--- src/rtl/mode_switcher_pkg.sv ---
// Shared FSM encoding and mode index constants for the acquisition-mode switcher.
package mode_switcher_pkg;

    typedef enum logic [1:0] {
        ACTIVE = 2'd0,
        DRAIN  = 2'd1,
        SWITCH = 2'd2
    } switchState_t;

    localparam int MODE_ACQ       = 0;
    localparam int MODE_SCURVE    = 1;
    localparam int MODE_SWEEP_ACQ = 2;

endpackage

--- src/rtl/mode_switcher_if.sv ---
// Source-side and sink-side bundle of the mode switcher.
// The master drives mode requests and per-mode sources; the slave (switcher) drives the routed outputs.
interface mode_switcher_if #(
    parameter int NUM_MODES  = 4,
    parameter int NUM_DAC    = 3,
    parameter int DAC_WIDTH  = 10,
    parameter int DATA_WIDTH = 16
);
    localparam int MODE_W = (NUM_MODES > 1) ? $clog2(NUM_MODES) : 1;

    logic [MODE_W-1:0]                      ModeSelect;
    logic                                   ErrClear;
    logic [NUM_MODES*NUM_DAC*DAC_WIDTH-1:0] SrcDac;
    logic [NUM_MODES-1:0]                   SrcSCLoad;
    logic [NUM_MODES-1:0]                   SrcStartStop;
    logic [NUM_MODES-1:0]                   SrcDone;
    logic [NUM_MODES*DATA_WIDTH-1:0]        SrcData;
    logic [NUM_MODES-1:0]                   SrcData_en;

    logic [NUM_DAC*DAC_WIDTH-1:0]           OutDac;
    logic                                   OutSCLoad;
    logic [NUM_MODES-1:0]                   OutStartStop;
    logic                                   OutDone;
    logic [DATA_WIDTH-1:0]                  UsbFifoData;
    logic                                   UsbFifoData_en;
    logic [MODE_W-1:0]                      ActiveMode;
    logic                                   SwitchBusy;
    logic                                   DrainTimeoutErr;

    modport master (
        output ModeSelect, ErrClear, SrcDac, SrcSCLoad, SrcStartStop, SrcDone, SrcData, SrcData_en,
        input  OutDac, OutSCLoad, OutStartStop, OutDone, UsbFifoData, UsbFifoData_en,
               ActiveMode, SwitchBusy, DrainTimeoutErr
    );

    modport slave (
        input  ModeSelect, ErrClear, SrcDac, SrcSCLoad, SrcStartStop, SrcDone, SrcData, SrcData_en,
        output OutDac, OutSCLoad, OutStartStop, OutDone, UsbFifoData, UsbFifoData_en,
               ActiveMode, SwitchBusy, DrainTimeoutErr
    );

endinterface

--- src/rtl/mode_switcher_sync_mux.sv ---
// Combinational select of slice [idx] out of a flattened per-mode bus.
module mode_slice_mux #(
    parameter int NUM   = 4,
    parameter int WIDTH = 8,
    parameter int IDX_W = 2
) (
    input  logic [NUM*WIDTH-1:0] busIn,
    input  logic [IDX_W-1:0]     idx,
    output logic [WIDTH-1:0]     sliceOut
);

    // Out-of-range indices yield zero rather than aliasing another slice.
    always_comb begin
        sliceOut = '0;
        for (int m = 0; m < NUM; m++) begin
            if (idx == IDX_W'(m)) sliceOut = busIn[m*WIDTH +: WIDTH];
        end
    end

endmodule

--- src/rtl/mode_switcher_sync.sv ---
// Registered acquisition-mode switcher: routes one source to the shared SC / start-stop / USB FIFO
// paths and changes source only after the old one has quiesced and drained (or timed out).
module mode_switcher_sync
    import mode_switcher_pkg::*;
#(
    parameter int NUM_MODES     = 4,
    parameter int NUM_DAC       = 3,
    parameter int DAC_WIDTH     = 10,
    parameter int DATA_WIDTH    = 16,
    parameter int DRAIN_TIMEOUT = 1024
) (
    input  logic Clk,
    input  logic reset_n,
    mode_switcher_if.slave bus
);

    localparam int MODE_W = (NUM_MODES > 1) ? $clog2(NUM_MODES) : 1;
    localparam int DACS_W = NUM_DAC * DAC_WIDTH;
    localparam int CNT_W  = (DRAIN_TIMEOUT > 2) ? $clog2(DRAIN_TIMEOUT) : 1;
    localparam logic [CNT_W-1:0] CNT_LAST = CNT_W'(DRAIN_TIMEOUT - 1);

    switchState_t        state, nextState;
    logic [MODE_W-1:0]   activeMode, targetMode;
    logic [CNT_W-1:0]    drainCnt;
    logic                timeoutErr;

    logic [DACS_W-1:0]     selDac;
    logic                  selLoad, selStart, selDone, selDataEn;
    logic [DATA_WIDTH-1:0] selData;

    logic                  modeReq, drainExit, timeoutHit;

    logic [DACS_W-1:0]     dacNxt, dacQ;
    logic                  loadNxt, loadQ, doneNxt, doneQ, dataEnNxt, dataEnQ, busyQ;
    logic [NUM_MODES-1:0]  startNxt, startQ;
    logic [DATA_WIDTH-1:0] dataNxt, dataQ;

    // Per-field source selection, all keyed on the currently routed mode.
    mode_slice_mux #(.NUM(NUM_MODES), .WIDTH(DACS_W), .IDX_W(MODE_W)) uDacMux (
        .busIn(bus.SrcDac), .idx(activeMode), .sliceOut(selDac));
    mode_slice_mux #(.NUM(NUM_MODES), .WIDTH(1), .IDX_W(MODE_W)) uLoadMux (
        .busIn(bus.SrcSCLoad), .idx(activeMode), .sliceOut(selLoad));
    mode_slice_mux #(.NUM(NUM_MODES), .WIDTH(1), .IDX_W(MODE_W)) uStartMux (
        .busIn(bus.SrcStartStop), .idx(activeMode), .sliceOut(selStart));
    mode_slice_mux #(.NUM(NUM_MODES), .WIDTH(1), .IDX_W(MODE_W)) uDoneMux (
        .busIn(bus.SrcDone), .idx(activeMode), .sliceOut(selDone));
    mode_slice_mux #(.NUM(NUM_MODES), .WIDTH(DATA_WIDTH), .IDX_W(MODE_W)) uDataMux (
        .busIn(bus.SrcData), .idx(activeMode), .sliceOut(selData));
    mode_slice_mux #(.NUM(NUM_MODES), .WIDTH(1), .IDX_W(MODE_W)) uDataEnMux (
        .busIn(bus.SrcData_en), .idx(activeMode), .sliceOut(selDataEn));

    // A request is only honoured for an existing mode that differs from the routed one.
    assign modeReq    = (bus.ModeSelect != activeMode) && (32'(bus.ModeSelect) < NUM_MODES);
    assign drainExit  = (state == DRAIN) && (selDone || (drainCnt == CNT_LAST));
    assign timeoutHit = (state == DRAIN) && !selDone && (drainCnt == CNT_LAST);

    // State register plus the mode / drain-counter bookkeeping that moves with it.
    always_ff @(posedge Clk or negedge reset_n) begin
        if (!reset_n) begin
            state      <= ACTIVE;
            activeMode <= MODE_W'(MODE_ACQ);
            targetMode <= MODE_W'(MODE_ACQ);
            drainCnt   <= '0;
        end else begin
            state <= nextState;
            if (state == ACTIVE && modeReq) begin
                targetMode <= bus.ModeSelect;
                drainCnt   <= '0;
            end else if (state == DRAIN) begin
                drainCnt <= drainCnt + 1'b1;
            end
            if (state == SWITCH) activeMode <= targetMode;
        end
    end

    // Next-state logic: the target latched on DRAIN entry is final for this switch.
    always_comb begin
        nextState = state;
        case (state)
            ACTIVE:  if (modeReq) nextState = DRAIN;
            DRAIN:   if (drainExit) nextState = SWITCH;
            SWITCH:  nextState = ACTIVE;
            default: nextState = ACTIVE;
        endcase
    end

    // Sticky timeout flag; a new timeout wins over a simultaneous clear.
    always_ff @(posedge Clk or negedge reset_n) begin
        if (!reset_n)         timeoutErr <= 1'b0;
        else if (timeoutHit)  timeoutErr <= 1'b1;
        else if (bus.ErrClear) timeoutErr <= 1'b0;
    end

    // Output values for the next cycle; start/load/done are cut already on the cycle a switch is detected
    // so the old engine sees its start drop the moment DRAIN begins.
    always_comb begin
        dacNxt    = dacQ;
        loadNxt   = 1'b0;
        startNxt  = '0;
        doneNxt   = 1'b0;
        dataNxt   = selData;
        dataEnNxt = 1'b0;
        case (state)
            ACTIVE: begin
                dacNxt    = selDac;
                dataEnNxt = selDataEn;
                if (!modeReq) begin
                    loadNxt = selLoad;
                    doneNxt = selDone;
                    for (int m = 0; m < NUM_MODES; m++) begin
                        startNxt[m] = selStart && (activeMode == MODE_W'(m));
                    end
                end
            end
            DRAIN:   dataEnNxt = selDataEn;
            default: ;
        endcase
    end

    // Output register stage.
    always_ff @(posedge Clk or negedge reset_n) begin
        if (!reset_n) begin
            dacQ    <= '0;
            loadQ   <= 1'b0;
            startQ  <= '0;
            doneQ   <= 1'b0;
            dataQ   <= '0;
            dataEnQ <= 1'b0;
            busyQ   <= 1'b0;
        end else begin
            dacQ    <= dacNxt;
            loadQ   <= loadNxt;
            startQ  <= startNxt;
            doneQ   <= doneNxt;
            dataQ   <= dataNxt;
            dataEnQ <= dataEnNxt;
            busyQ   <= (nextState != ACTIVE);
        end
    end

    assign bus.OutDac          = dacQ;
    assign bus.OutSCLoad       = loadQ;
    assign bus.OutStartStop    = startQ;
    assign bus.OutDone         = doneQ;
    assign bus.UsbFifoData     = dataQ;
    assign bus.UsbFifoData_en  = dataEnQ;
    assign bus.ActiveMode      = activeMode;
    assign bus.SwitchBusy      = busyQ;
    assign bus.DrainTimeoutErr = timeoutErr;

endmodule

--- src/flat_wrapper.sv ---
// flat-port wrapper written by rule: the top's interface ports become plain ports
module mode_switcher_sync_flat import mode_switcher_pkg::*;
#(
    parameter int NUM_MODES     = 4,
    parameter int NUM_DAC       = 3,
    parameter int DAC_WIDTH     = 10,
    parameter int DATA_WIDTH    = 16,
    parameter int DRAIN_TIMEOUT = 1024
)
  (Clk, reset_n, bus_ModeSelect, bus_ErrClear, bus_SrcDac, bus_SrcSCLoad, bus_SrcStartStop, bus_SrcDone, bus_SrcData, bus_SrcData_en, bus_OutDac, bus_OutSCLoad, bus_OutStartStop, bus_OutDone, bus_UsbFifoData, bus_UsbFifoData_en, bus_ActiveMode, bus_SwitchBusy, bus_DrainTimeoutErr);
  mode_switcher_if #(.NUM_MODES(NUM_MODES), .NUM_DAC(NUM_DAC), .DAC_WIDTH(DAC_WIDTH), .DATA_WIDTH(DATA_WIDTH)) bus_i ();
  input  logic Clk;
  input  logic reset_n;
  input wire logic [$bits(bus_i.ModeSelect)-1:0] bus_ModeSelect;
  input wire logic [$bits(bus_i.ErrClear)-1:0] bus_ErrClear;
  input wire logic [$bits(bus_i.SrcDac)-1:0] bus_SrcDac;
  input wire logic [$bits(bus_i.SrcSCLoad)-1:0] bus_SrcSCLoad;
  input wire logic [$bits(bus_i.SrcStartStop)-1:0] bus_SrcStartStop;
  input wire logic [$bits(bus_i.SrcDone)-1:0] bus_SrcDone;
  input wire logic [$bits(bus_i.SrcData)-1:0] bus_SrcData;
  input wire logic [$bits(bus_i.SrcData_en)-1:0] bus_SrcData_en;
  output wire logic [$bits(bus_i.OutDac)-1:0] bus_OutDac;
  output wire logic [$bits(bus_i.OutSCLoad)-1:0] bus_OutSCLoad;
  output wire logic [$bits(bus_i.OutStartStop)-1:0] bus_OutStartStop;
  output wire logic [$bits(bus_i.OutDone)-1:0] bus_OutDone;
  output wire logic [$bits(bus_i.UsbFifoData)-1:0] bus_UsbFifoData;
  output wire logic [$bits(bus_i.UsbFifoData_en)-1:0] bus_UsbFifoData_en;
  output wire logic [$bits(bus_i.ActiveMode)-1:0] bus_ActiveMode;
  output wire logic [$bits(bus_i.SwitchBusy)-1:0] bus_SwitchBusy;
  output wire logic [$bits(bus_i.DrainTimeoutErr)-1:0] bus_DrainTimeoutErr;
  assign bus_i.ModeSelect = bus_ModeSelect;
  assign bus_i.ErrClear = bus_ErrClear;
  assign bus_i.SrcDac = bus_SrcDac;
  assign bus_i.SrcSCLoad = bus_SrcSCLoad;
  assign bus_i.SrcStartStop = bus_SrcStartStop;
  assign bus_i.SrcDone = bus_SrcDone;
  assign bus_i.SrcData = bus_SrcData;
  assign bus_i.SrcData_en = bus_SrcData_en;
  assign bus_OutDac = bus_i.OutDac;
  assign bus_OutSCLoad = bus_i.OutSCLoad;
  assign bus_OutStartStop = bus_i.OutStartStop;
  assign bus_OutDone = bus_i.OutDone;
  assign bus_UsbFifoData = bus_i.UsbFifoData;
  assign bus_UsbFifoData_en = bus_i.UsbFifoData_en;
  assign bus_ActiveMode = bus_i.ActiveMode;
  assign bus_SwitchBusy = bus_i.SwitchBusy;
  assign bus_DrainTimeoutErr = bus_i.DrainTimeoutErr;
  mode_switcher_sync #(.NUM_MODES(NUM_MODES), .NUM_DAC(NUM_DAC), .DAC_WIDTH(DAC_WIDTH), .DATA_WIDTH(DATA_WIDTH), .DRAIN_TIMEOUT(DRAIN_TIMEOUT)) u_core (.Clk(Clk), .reset_n(reset_n), .bus(bus_i));
endmodule
--- config.mk ---
export PLATFORM = asap7
export DESIGN_NAME = mode_switcher_sync_flat
export DESIGN_NICKNAME = d
export VERILOG_FILES = /design/src/rtl/mode_switcher_pkg.sv /design/src/rtl/mode_switcher_if.sv /design/src/rtl/mode_switcher_sync_mux.sv /design/src/rtl/mode_switcher_sync.sv /design/src/flat_wrapper.sv
export SDC_FILE = /design/constraint.sdc
export NUM_CORES = 1
export LEC_CHECK = 0
export BUFFER_PORTS_ARGS = -buffer_cell BUFx2_ASAP7_75t_R
export CAP_MARGIN = 5
export CORE_ASPECT_RATIO = 0.75
export CORE_MARGIN = 2
export CORE_UTILIZATION = 37
export CORNER = BC
export DETAILED_ROUTE_END_ITERATION = 10
export PLACE_DENSITY = 0.74
export SKIP_CTS_REPAIR_TIMING = 1
export SLEW_MARGIN = 20
export SYNTH_ARGS = -nofsm -noshare
export SYNTH_HDL_FRONTEND = slang
export SYNTH_SLANG_ARGS = --single-unit
--- constraint.sdc ---
# times in ps, capacitances in fF
create_clock -name Clk -period 425 [get_ports Clk]
set_input_delay 42.5 -clock Clk [delete_from_list [all_inputs] [get_ports Clk]]
set_output_delay 42.5 -clock Clk [all_outputs]
set_load 2 [all_outputs]
==> metrics.md, run 1 <==
| Metric | Value |
|---|---|
| 1st-iter DRT viols | 182 |
| Logic pwr share | 62.1% |
| Synth top area share | 40.1% |
| First-pass GRT wire length | 3190 µm |
| Startpoint types | register |
| Detailed Route WL | 2160 µm |
| Ranking of synthesized cells by area | DFFASRHQNx1, AND2x2, AO21x1, OA21x2, NAND2x1 |
| Initial core utilization | 38.3% |
| CP max stage delay | 86 ps |
| Input/output buffers | 261 |
| Fillers | 1007 |
| Final worst path period need | 298 ps |
| CTS HTree Levels | 3 |
| Max-cap viol count | 0 |
| WL M4 | 364 µm |
| Post-detailed-route wirelength per cell | 2.35 µm |
| CP required | 383 ps |
| CTS tree | built |
| Syn_area_per_cell | 0.128 µm² |
| Leak | 46.6 nW |
| DRC violations left | 0 |
| Count leader, synth | DFFASRHQNx1 |
| DRT Pass-1 Iters | 4 |
| Switching Fraction | 39.1% |
| Area grow syn2layout | 35.4% |
| Critical path class | reg -> out |
| CP bufs+invs | 3 |
| Reg-to-reg startpoint | u_core.bus.ActiveMode[1] |
| Site Rows | 42 |
| Clock Power Share | 10.2% |
| Routed M2 length | 766 µm |
| RSZ-0062 raised after global routing | false |
| Layout cell share with drive strength beyond 1 | 52.5% |
| XOR/XNOR Fraction of Synth Area | 0.739% |
| Vias per std cell | 6.66 |
| Cell-internal power | 0.00106 W |
| CP max stage cell | INVx2 |
| Worst Path Arrival | 256 ps |
| IO Count | 262 |
| Via count | 6118 |
| Post-synthesis cell type count | 30 |
| Fmax | 3350 MHz |
| NetSw | 0.000679 W |
| Status | completed |
| Async S/R FF share, synth | 100% |
| Sequential share of the synthesized area | 40.1% |
| Die W | 19.5 µm |
| Clock Sinks | 71 |
| Compound-gate portion of the synthesized area | 26.2% |
| Largest area contributor in the netlist | DFFASRHQNx1 |
| Final GP Congestion | 0.562 |
| Mapped Area | 67.0 µm² |
| Slew HR | 36.5% |
| Setup TNS | 0 ps |
| Largest family of logic cells by synthesized area | compound AO/OA/AOI/OAI gates |
| Crit path from | u_core.bus.ActiveMode[1] |
| Ys flop type | DFFASRHQNx1 |
| Simple-gate share of the synthesized area | 23.9% |
| Critical path's top delay family | buffers and inverters |
| DP HPWL | 1720 µm |
| Core area | 175 µm² |
| Slew Limit Fails | 0 |
| Seq pwr share | 27.8% |
| #FFs+latches synth | 71 |
| Clk root buf | BUFx4 |
| Gr usage total | 8.26% |
| Worst-path maximum fanout | 76 |
| Setup violators final | 0 |
| Die height | 15.7 µm |
| GR Overflow Total | 0 |
| Finished Layout Cells | 919 |
| Worst-Skew Late Latency | 46 ps |
| DIE AREA | 306 µm² |
| Hold Fails Final Rpt | 0 |
| Maximum vdd ir drop | 7.23 mV |
| Count of mapped cells out of synthesis | 524 |
| Number of global-route vias before repair | 5561 |
| Top cells by count, synth | DFFASRHQNx1, AND2x2, AO21x1 |
| Tcrit/Tclk final | 70.2% |
| Hold Crit Class | in -> reg |
| Worst Setup End Kind | output port |
| Final nets | 1037 |
| WL M3 | 839 µm |
| Antenna Nets Post-Route | 0 |
| Syn. warnings | 1 |
| Largest net degree at the start of global routing | 77 |
| Number of diodes | 0 |
| CP cell instances | BUFx6f > INVx2 > BUFx2 |
| CTS max path bufs | 2 |
| Worst slew pin tran | 203 ps |
| Post-Route Skew | 2.72 ps |
| Area share of fa/ha/maj cells after synthesis | 0% |
| Critical hold path startpoint | bus_SrcStartStop[1] |
| Num CTS Buffers | 9 |
| Power Density | 19100 mW/mm² |
| CTS clock-pin slew for the worst setup and hold paths | 16 ps |
| Placed insts | 904 |
per-stage QoR:
stage               power [W]  utilization, %  worst slack [ps]  instance area (µm²)  hold WS [ps]
floorplan             0.00136               -               239                 70.1          25.6
global placement      0.00156            50.8               167                 89.0          39.1
detailed placement    0.00157            50.8               167                 89.0          38.5
CTS                   0.00175            51.8               124                 90.7         -2.56
global route          0.00181            51.8               109                 90.8        0.0765
finish                0.00174            51.8               127                 90.8          3.63
layout make-up:
class,count,area [µm²],share of cell area [%]
Inverter,64,2.84,3.13
Tie cell,71,3.11,3.42
Clock buffer,14,1.65,1.82
Timing Repair Buffer,268,19.7,21.7
Sequential cell,71,26.9,29.7
Multi-Input combinational cell,347,34.1,37.6
Tap cell,84,2.45,2.70
flip-flops by register name, indices dropped and copies added, names as in the netlist:
name                        flops
u_core.bus.ActiveMode           2
u_core.bus.DrainTimeoutErr      1
u_core.bus.OutDac              30
u_core.bus.OutDone              1
u_core.bus.OutSCLoad            1
u_core.bus.OutStartStop         4
u_core.bus.SwitchBusy           1
u_core.bus.UsbFifoData         16
u_core.bus.UsbFifoData_en       1
u_core.drainCnt                10
u_core.state                    2
u_core.targetMode               2
cell families (layout without fill, tap and decap cells):
group,after synthesis,after routing
flip-flops,71,71
buffers and inverters,105,346
XOR/XNOR,3,3
other,1,71
AND/OR/NAND/NOR,180,180
AO/OA/AOI/OAI,164,164
placed cells by master (no fill, tap or decap), drive strengths merged, types with 4 or more instances in the layout:
cell	synthesis	routed
AND2	70	70
AND3	34	34
AO21	68	68
AO221	24	24
AO222	6	6
BUF	41	282
DFFASRHQN	71	71
INV	64	64
NAND2	41	41
OA21	47	47
OA211	5	5
OAI21	10	10
OR2	19	19
OR3	4	4
TIEHI	1	71
final timing paths:
path                       slack [ps]  cells after the start                          to
min in group asynchronous          18                      1        u_core.bus.OutDac[5]
min reg2reg                        39                      1  u_core.bus.DrainTimeoutErr
max reg2reg                       153                      5       u_core.bus.OutDac[10]
min                                 4                      2  u_core.bus.OutStartStop[1]
max                               127                      3           bus_ActiveMode[1]
max in group asynchronous         305                      2          u_core.drainCnt[9]
per-layer routing:
metal / share of wire (%) / track usage (%) / up-vias
M1: - / - / 2305
M2: 35 / 17.1 / 3147
M3: 39 / 13.6 / 521
M4: 17 / 6.74 / 145
M5: 8.8 / 3.69 / 0
M6: 0 / 0 / 0
M7: 0 / 0 / -
power groups by stage:
stage,registers [W],clock network (W),logic [W]
finish,0.000483,0.000176,0.00108
global route,0.000489,0.000187,0.00113
CTS,0.000484,0.000180,0.00108
detailed placement,0.000490,0,0.00108
global placement,0.000488,0,0.00107
floorplan,0.000470,0,0.000891
Power figures use the tool's default switching activity.
==> run 2, diff against run 1 <==
- clock period: 425 -> 300 ps (I/O delays scaled with it)
==> metrics.md, run 2 (same netlist as run 1, synthesis figures left out) <==
| Metric | Value |
|---|---|
| Status | completed |
| DRT Pass-1 Iters | 4 |
| Clock Power Share | 10.4% |
| Final nets | 1050 |
| Slew Limit Fails | 0 |
| Startpoint types | register |
| Setup violators final | 0 |
| Final GP Congestion | 0.549 |
| IO Count | 262 |
| Number of global-route vias before repair | 5540 |
| CTS max path bufs | 2 |
| Hold Crit Class | in -> reg |
| DRC violations left | 0 |
| Number of diodes | 0 |
| Leak | 47.5 nW |
| Area grow syn2layout | 37.2% |
| Max-cap viol count | 0 |
| Hold WS | 3.17 ps |
| Site Rows | 42 |
| Max reg flops | 30 |
| Cell-internal power | 0.00151 W |
| First-pass GRT wire length | 3240 µm |
| Layout cell share with drive strength beyond 1 | 53.3% |
| Antenna Nets Post-Route | 0 |
| CP max stage delay | 67 ps |
| DP HPWL | 1760 µm |
| Most frequent cells in the layout | BUFx2, DFFASRHQNx1, TIEHIx1, AND2x2, AO21x1 |
| Input/output buffers | 261 |
| CP cell instances | INVx2 > BUFx6f > BUFx2 |
| Worst-Skew Late Latency | 47 ps |
| RSZ-0062 raised after global routing | false |
| Commonest non-fill, non-tap cell in the layout | BUFx2 |
| Worst-path maximum fanout | 25 |
| Seq pwr share | 27.5% |
| CP required | 270 ps |
| CTS HTree Levels | 3 |
| Fmax | 4170 MHz |
| Power Density | 27100 mW/mm² |
| 1st-iter DRT viols | 179 |
| Core area | 175 µm² |
| Switching Fraction | 39.5% |
| Final worst path period need | 240 ps |
| CTS tree | built |
| Clock Sinks | 71 |
| Logic pwr share | 62.0% |
| Critical path class | reg -> out |
| Worst Path Arrival | 210 ps |
| Die W | 19.5 µm |
| DIE AREA | 306 µm² |
| Post-Route Skew | 2.90 ps |
| Vias per std cell | 6.67 |
| Num CTS Buffers | 9 |
| Die height | 15.7 µm |
| Hold Fails Final Rpt | 0 |
| GR Overflow Total | 0 |
| Largest net degree at the start of global routing | 66 |
| Gr usage total | 8.44% |
| Reg2Reg Setup Slack | 66 ps |
| Worst setup margin | 60.2 ps |
| CTS clock-pin slew for the worst setup and hold paths | 18 ps |
| Post-detailed-route wirelength per cell | 2.36 µm |
| Maximum vdd ir drop | 9.51 mV |
| Slew HR | 39.9% |
| Layout Utilization | 52.5% |
| Detailed Route WL | 2200 µm |
| Worst slack, placed | 81.8 ps |
| CP max stage cell | DFFASRHQNx1 |
| Clk root buf | BUFx4 |
| Tcrit/Tclk final | 79.9% |
| Initial core utilization | 38.3% |
| Setup TNS | 0 ps |
| Worst slew pin tran | 192 ps |
| Worst Setup End Kind | output port |
| Via count | 6229 |
| NetSw | 0.000985 W |
## run 2: worst paths after layout
path	end	start	cells after the start
max in group asynchronous	u_core.bus.OutDone	reset_n	2
worst max register to register	u_core.bus.OutDac[24]	u_core.state[0]	3
worst min register to register	u_core.bus.DrainTimeoutErr	u_core.bus.DrainTimeoutErr	1
worst min-delay path	u_core.bus.OutStartStop[3]	bus_SrcStartStop[3]	3
worst max-delay path	bus_ActiveMode[1]	u_core.bus.ActiveMode[1]	3
min in group asynchronous	u_core.bus.OutDac[5]	reset_n	1
## run 2: final cells by class
cell class	instances	area [µm²]
clock buffer	12	1.44
clock inverter	4	0.335
fill	1002	83.2
inverter	64	2.84
multi-input combinational	347	34.1
sequential	71	26.9
tap	84	2.45
tie	71	3.11
timing repair buffer	281	20.8
## run 2: critical path: cells and delay by family (launching register included)
kind	cells	cell delay [ps]
buffers and inverters	3	90
flip-flops	1	67
## run 2: metrics by stage
stage / area [µm²] / total power, W / cells
after floorplan: 70.1 / 0.00193 / 594
after global placement: 89.5 / 0.00223 / 909
after detailed placement: 89.5 / 0.00224 / 909
after CTS: 91.3 / 0.00250 / 925
after global routing: 92.0 / 0.00259 / 934
final: 92.0 / 0.00249 / 934
## run 2: layer usage
metal | routed length (µm) | GRT usage, % | vias to the layer above
M7 | 0 | 0 | -
M3 | 821 | 13.3 | 578
M1 | - | - | 2333
M2 | 792 | 18.3 | 3159
M5 | 209 | 4.45 | 2
M6 | 0 | 0 | 0
M4 | 378 | 6.19 | 157
## run 2: power groups by stage
stage	Combinational (W)	Sequential (W)	Clock, W
floorplan	0.00126	0.000666	0
global placement	0.00154	0.000694	0
detailed placement	0.00154	0.000695	0
CTS	0.00155	0.000686	0.000263
global route	0.00162	0.000696	0.000274
finish	0.00155	0.000686	0.000259
==> run 3, diff against run 2 <==
- ABC_AREA: not set -> 1
- clock period: 300 -> 245 ps (I/O delays scaled with it)
==> metrics.md, run 3 <==
| Metric | Value |
|---|---|
| Clk root buf | BUFx4 |
| Largest net degree at the start of global routing | 47 |
| CP required | 280 ps |
| DRT Pass-1 Iters | 4 |
| Core area | 176 µm² |
| Worst setup margin | 23.7 ps |
| DP HPWL | 1760 µm |
| Layout Utilization | 55.0% |
| Largest area contributor in the netlist | DFFASRHQNx1 |
| Most frequent cells in the layout | BUFx2, AO21x1, DFFASRHQNx1, TIEHIx1, INVx1 |
| Die height | 15.7 µm |
| Setup violators final | 0 |
| Status | completed |
| Worst-Skew Late Latency | 47 ps |
| Worst Setup End Kind | register |
| CP max stage delay | 73 ps |
| Clock Sinks | 71 |
| Setup TNS | 0 ps |
| Hold Crit Class | in -> async |
| Startpoint types | register |
| 1st-iter DRT viols | 92 |
| Worst Path Arrival | 256 ps |
| Sequential share of the synthesized area | 40.0% |
| GR Overflow Total | 0 |
| Max-cap viol count | 0 |
| DIE AREA | 307 µm² |
| CTS max path bufs | 2 |
| WL M3 | 882 µm |
| Post-Route Skew | 3.21 ps |
| CP cell instances | NOR2x2 > BUFx6f > AO21x1 > AOI221x1 > BUFx2 > NOR2x1 > BUFx2 |
| Tcrit/Tclk final | 90.3% |
| Synth top area share | 40.0% |
| Ranking of synthesized cells by area | DFFASRHQNx1, AO21x1, AOI21x1, AOI22x1, AO22x1 |
| Mapped Area | 67.3 µm² |
| Reg2Reg Setup Slack | 24 ps |
| Number of diodes | 0 |
| Site Rows | 42 |
| Initial core utilization | 38.3% |
| Post-detailed-route wirelength per cell | 2.38 µm |
| Worst slew pin tran | 145 ps |
| Die W | 19.6 µm |
| RSZ-0062 raised after global routing | false |
| Commonest non-fill, non-tap cell in the layout | BUFx2 |
| Final nets | 1076 |
| Power Density | 32800 mW/mm² |
| Detailed Route WL | 2290 µm |
| Async S/R FF share, synth | 100% |
| Max reg flops | 30 |
| Top cells by count, synth | AO21x1, DFFASRHQNx1, INVx1 |
| #FFs+latches synth | 71 |
| Count leader, synth | AO21x1 |
| Num CTS Buffers | 9 |
| Slew HR | 54.7% |
| First-pass GRT wire length | 3270 µm |
| Number of global-route vias before repair | 5532 |
| CTS clock-pin slew for the worst setup and hold paths | 18 ps |
| Gr usage total | 8.50% |
| Final worst path period need | 221 ps |
| Slew Limit Fails | 0 |
| Fillers | 978 |
| Antenna Nets Post-Route | 0 |
| Fmax | 4520 MHz |
| CTS tree | built |
| Via count | 6367 |
| Worst slack, placed | 37.7 ps |
| Leak | 45.8 nW |
| Routed M2 length | 816 µm |
| Hold Fails Final Rpt | 0 |
| Post-synthesis cell type count | 31 |
| Critical path class | reg -> reg |
| Vias per std cell | 6.63 |
| Area grow syn2layout | 43.7% |
| IO Count | 262 |
| WL M4 | 342 µm |
| Cell repeated most along the worst path | BUFx2 |
| Worst-path maximum fanout | 41 |
| CTS HTree Levels | 3 |
| Count of mapped cells out of synthesis | 486 |
| DRC violations left | 0 |
| Ys flop type | DFFASRHQNx1 |
| Input/output buffers | 261 |
| Layout cell share with drive strength beyond 1 | 48.2% |
| CP max stage cell | DFFASRHQNx1 |
| Max Used Layer | M5 |
| Maximum vdd ir drop | 13.0 mV |
| Final GP Congestion | 0.574 |
| Syn. warnings | 1 |
| Syn_area_per_cell | 0.139 µm² |
[run 3: changes by cell type in the layout (fill, tap and decap cells not counted), moves of 9 or more]
cell / before / now
NOR2x1: 3 / 22
AOI22x1: 0 / 25
OA21x2: 47 / 30
AND2x2: 69 / 1
AND3x1: 33 / 8
OA22x2: 0 / 16
AO221x1: 24 / 0
AO21x1: 67 / 79
BUFx2: 270 / 329
AO22x1: 0 / 26
OR2x2: 19 / 2
AOI21x1: 3 / 32
NAND2x1: 40 / 31
[run 3: kinds of logic after synthesis]
group	after synthesis	share of synthesized area, %
compound gates	228	38.1
simple gates	78	11.4
flops	71	40.0
xor+xnor	4	0.996
buf+inv	104	9.44
other cells	1	0.0650
[run 3: layout make-up]
cell class,count,area (µm²),share of cell area [%]
clock buffers,15,1.88,1.94
clock inverters,1,0.0875,0.0904
flip-flops and latches,71,26.9,27.8
inverters,69,3.16,3.27
multi-input cells,310,34.0,35.2
tie cells,71,3.11,3.21
well taps,84,2.45,2.53
repair buffers,339,25.1,26.0
[run 3: worst paths after layout]
kind / start / to / cells after the start
setup reg to reg: u_core.bus.ActiveMode[1] / u_core.bus.OutSCLoad / 7
hold reg to reg: u_core.bus.OutDac[24] / u_core.bus.OutDac[24] / 1
setup / recovery: u_core.bus.ActiveMode[1] / u_core.bus.OutSCLoad / 7
hold / removal: reset_n / u_core.bus.OutDac[29] / 2
min in group Clk: bus_SrcDac[84] / u_core.bus.OutDac[24] / 4
max in group asynchronous: reset_n / u_core.drainCnt[1] / 3
[run 3: metrics by stage]
| stage | hold WS [ps] | cell area, µm² | power (W) | std cells |
|---|---|---|---|---|
| floorplan | 7.60 | 70.4 | 0.00242 | 556 |
| global placement | 36.0 | 89.9 | 0.00279 | 878 |
| detailed placement | 36.3 | 89.9 | 0.00280 | 878 |
| CTS | -17.0 | 91.9 | 0.00315 | 894 |
| global route | 0.0564 | 96.7 | 0.00330 | 960 |
| finish | 0.0882 | 96.7 | 0.00317 | 960 |
[run 3: worst max-delay path, delay by kind of cell (launching register included)]
kind,cells,cell delay [ps]
buffers and inverters,3,56
flip-flops,1,73
AND/OR/NAND/NOR,2,26
AO/OA/AOI/OAI,2,33
[run 3: metal layers]
metal | track usage (%) | vias to the layer above
M1 | - | 2363
M2 | 19.1 | 3259
M3 | 13.2 | 570
M4 | 5.21 | 175
M5 | 4.95 | 0
M6 | 0 | 0
M7 | 0 | -
[run 3: power breakdown]
part / switching, W / internal, W / leakage [nW] / total (W)
clock network: 0.000155 / 0.000191 / 1.60 / 0.000347
registers: 0.0000932 / 0.000697 / 8.12 / 0.000790
logic: 0.00107 / 0.000964 / 36.0 / 0.00203
total: 0.00132 / 0.00185 / 45.8 / 0.00317
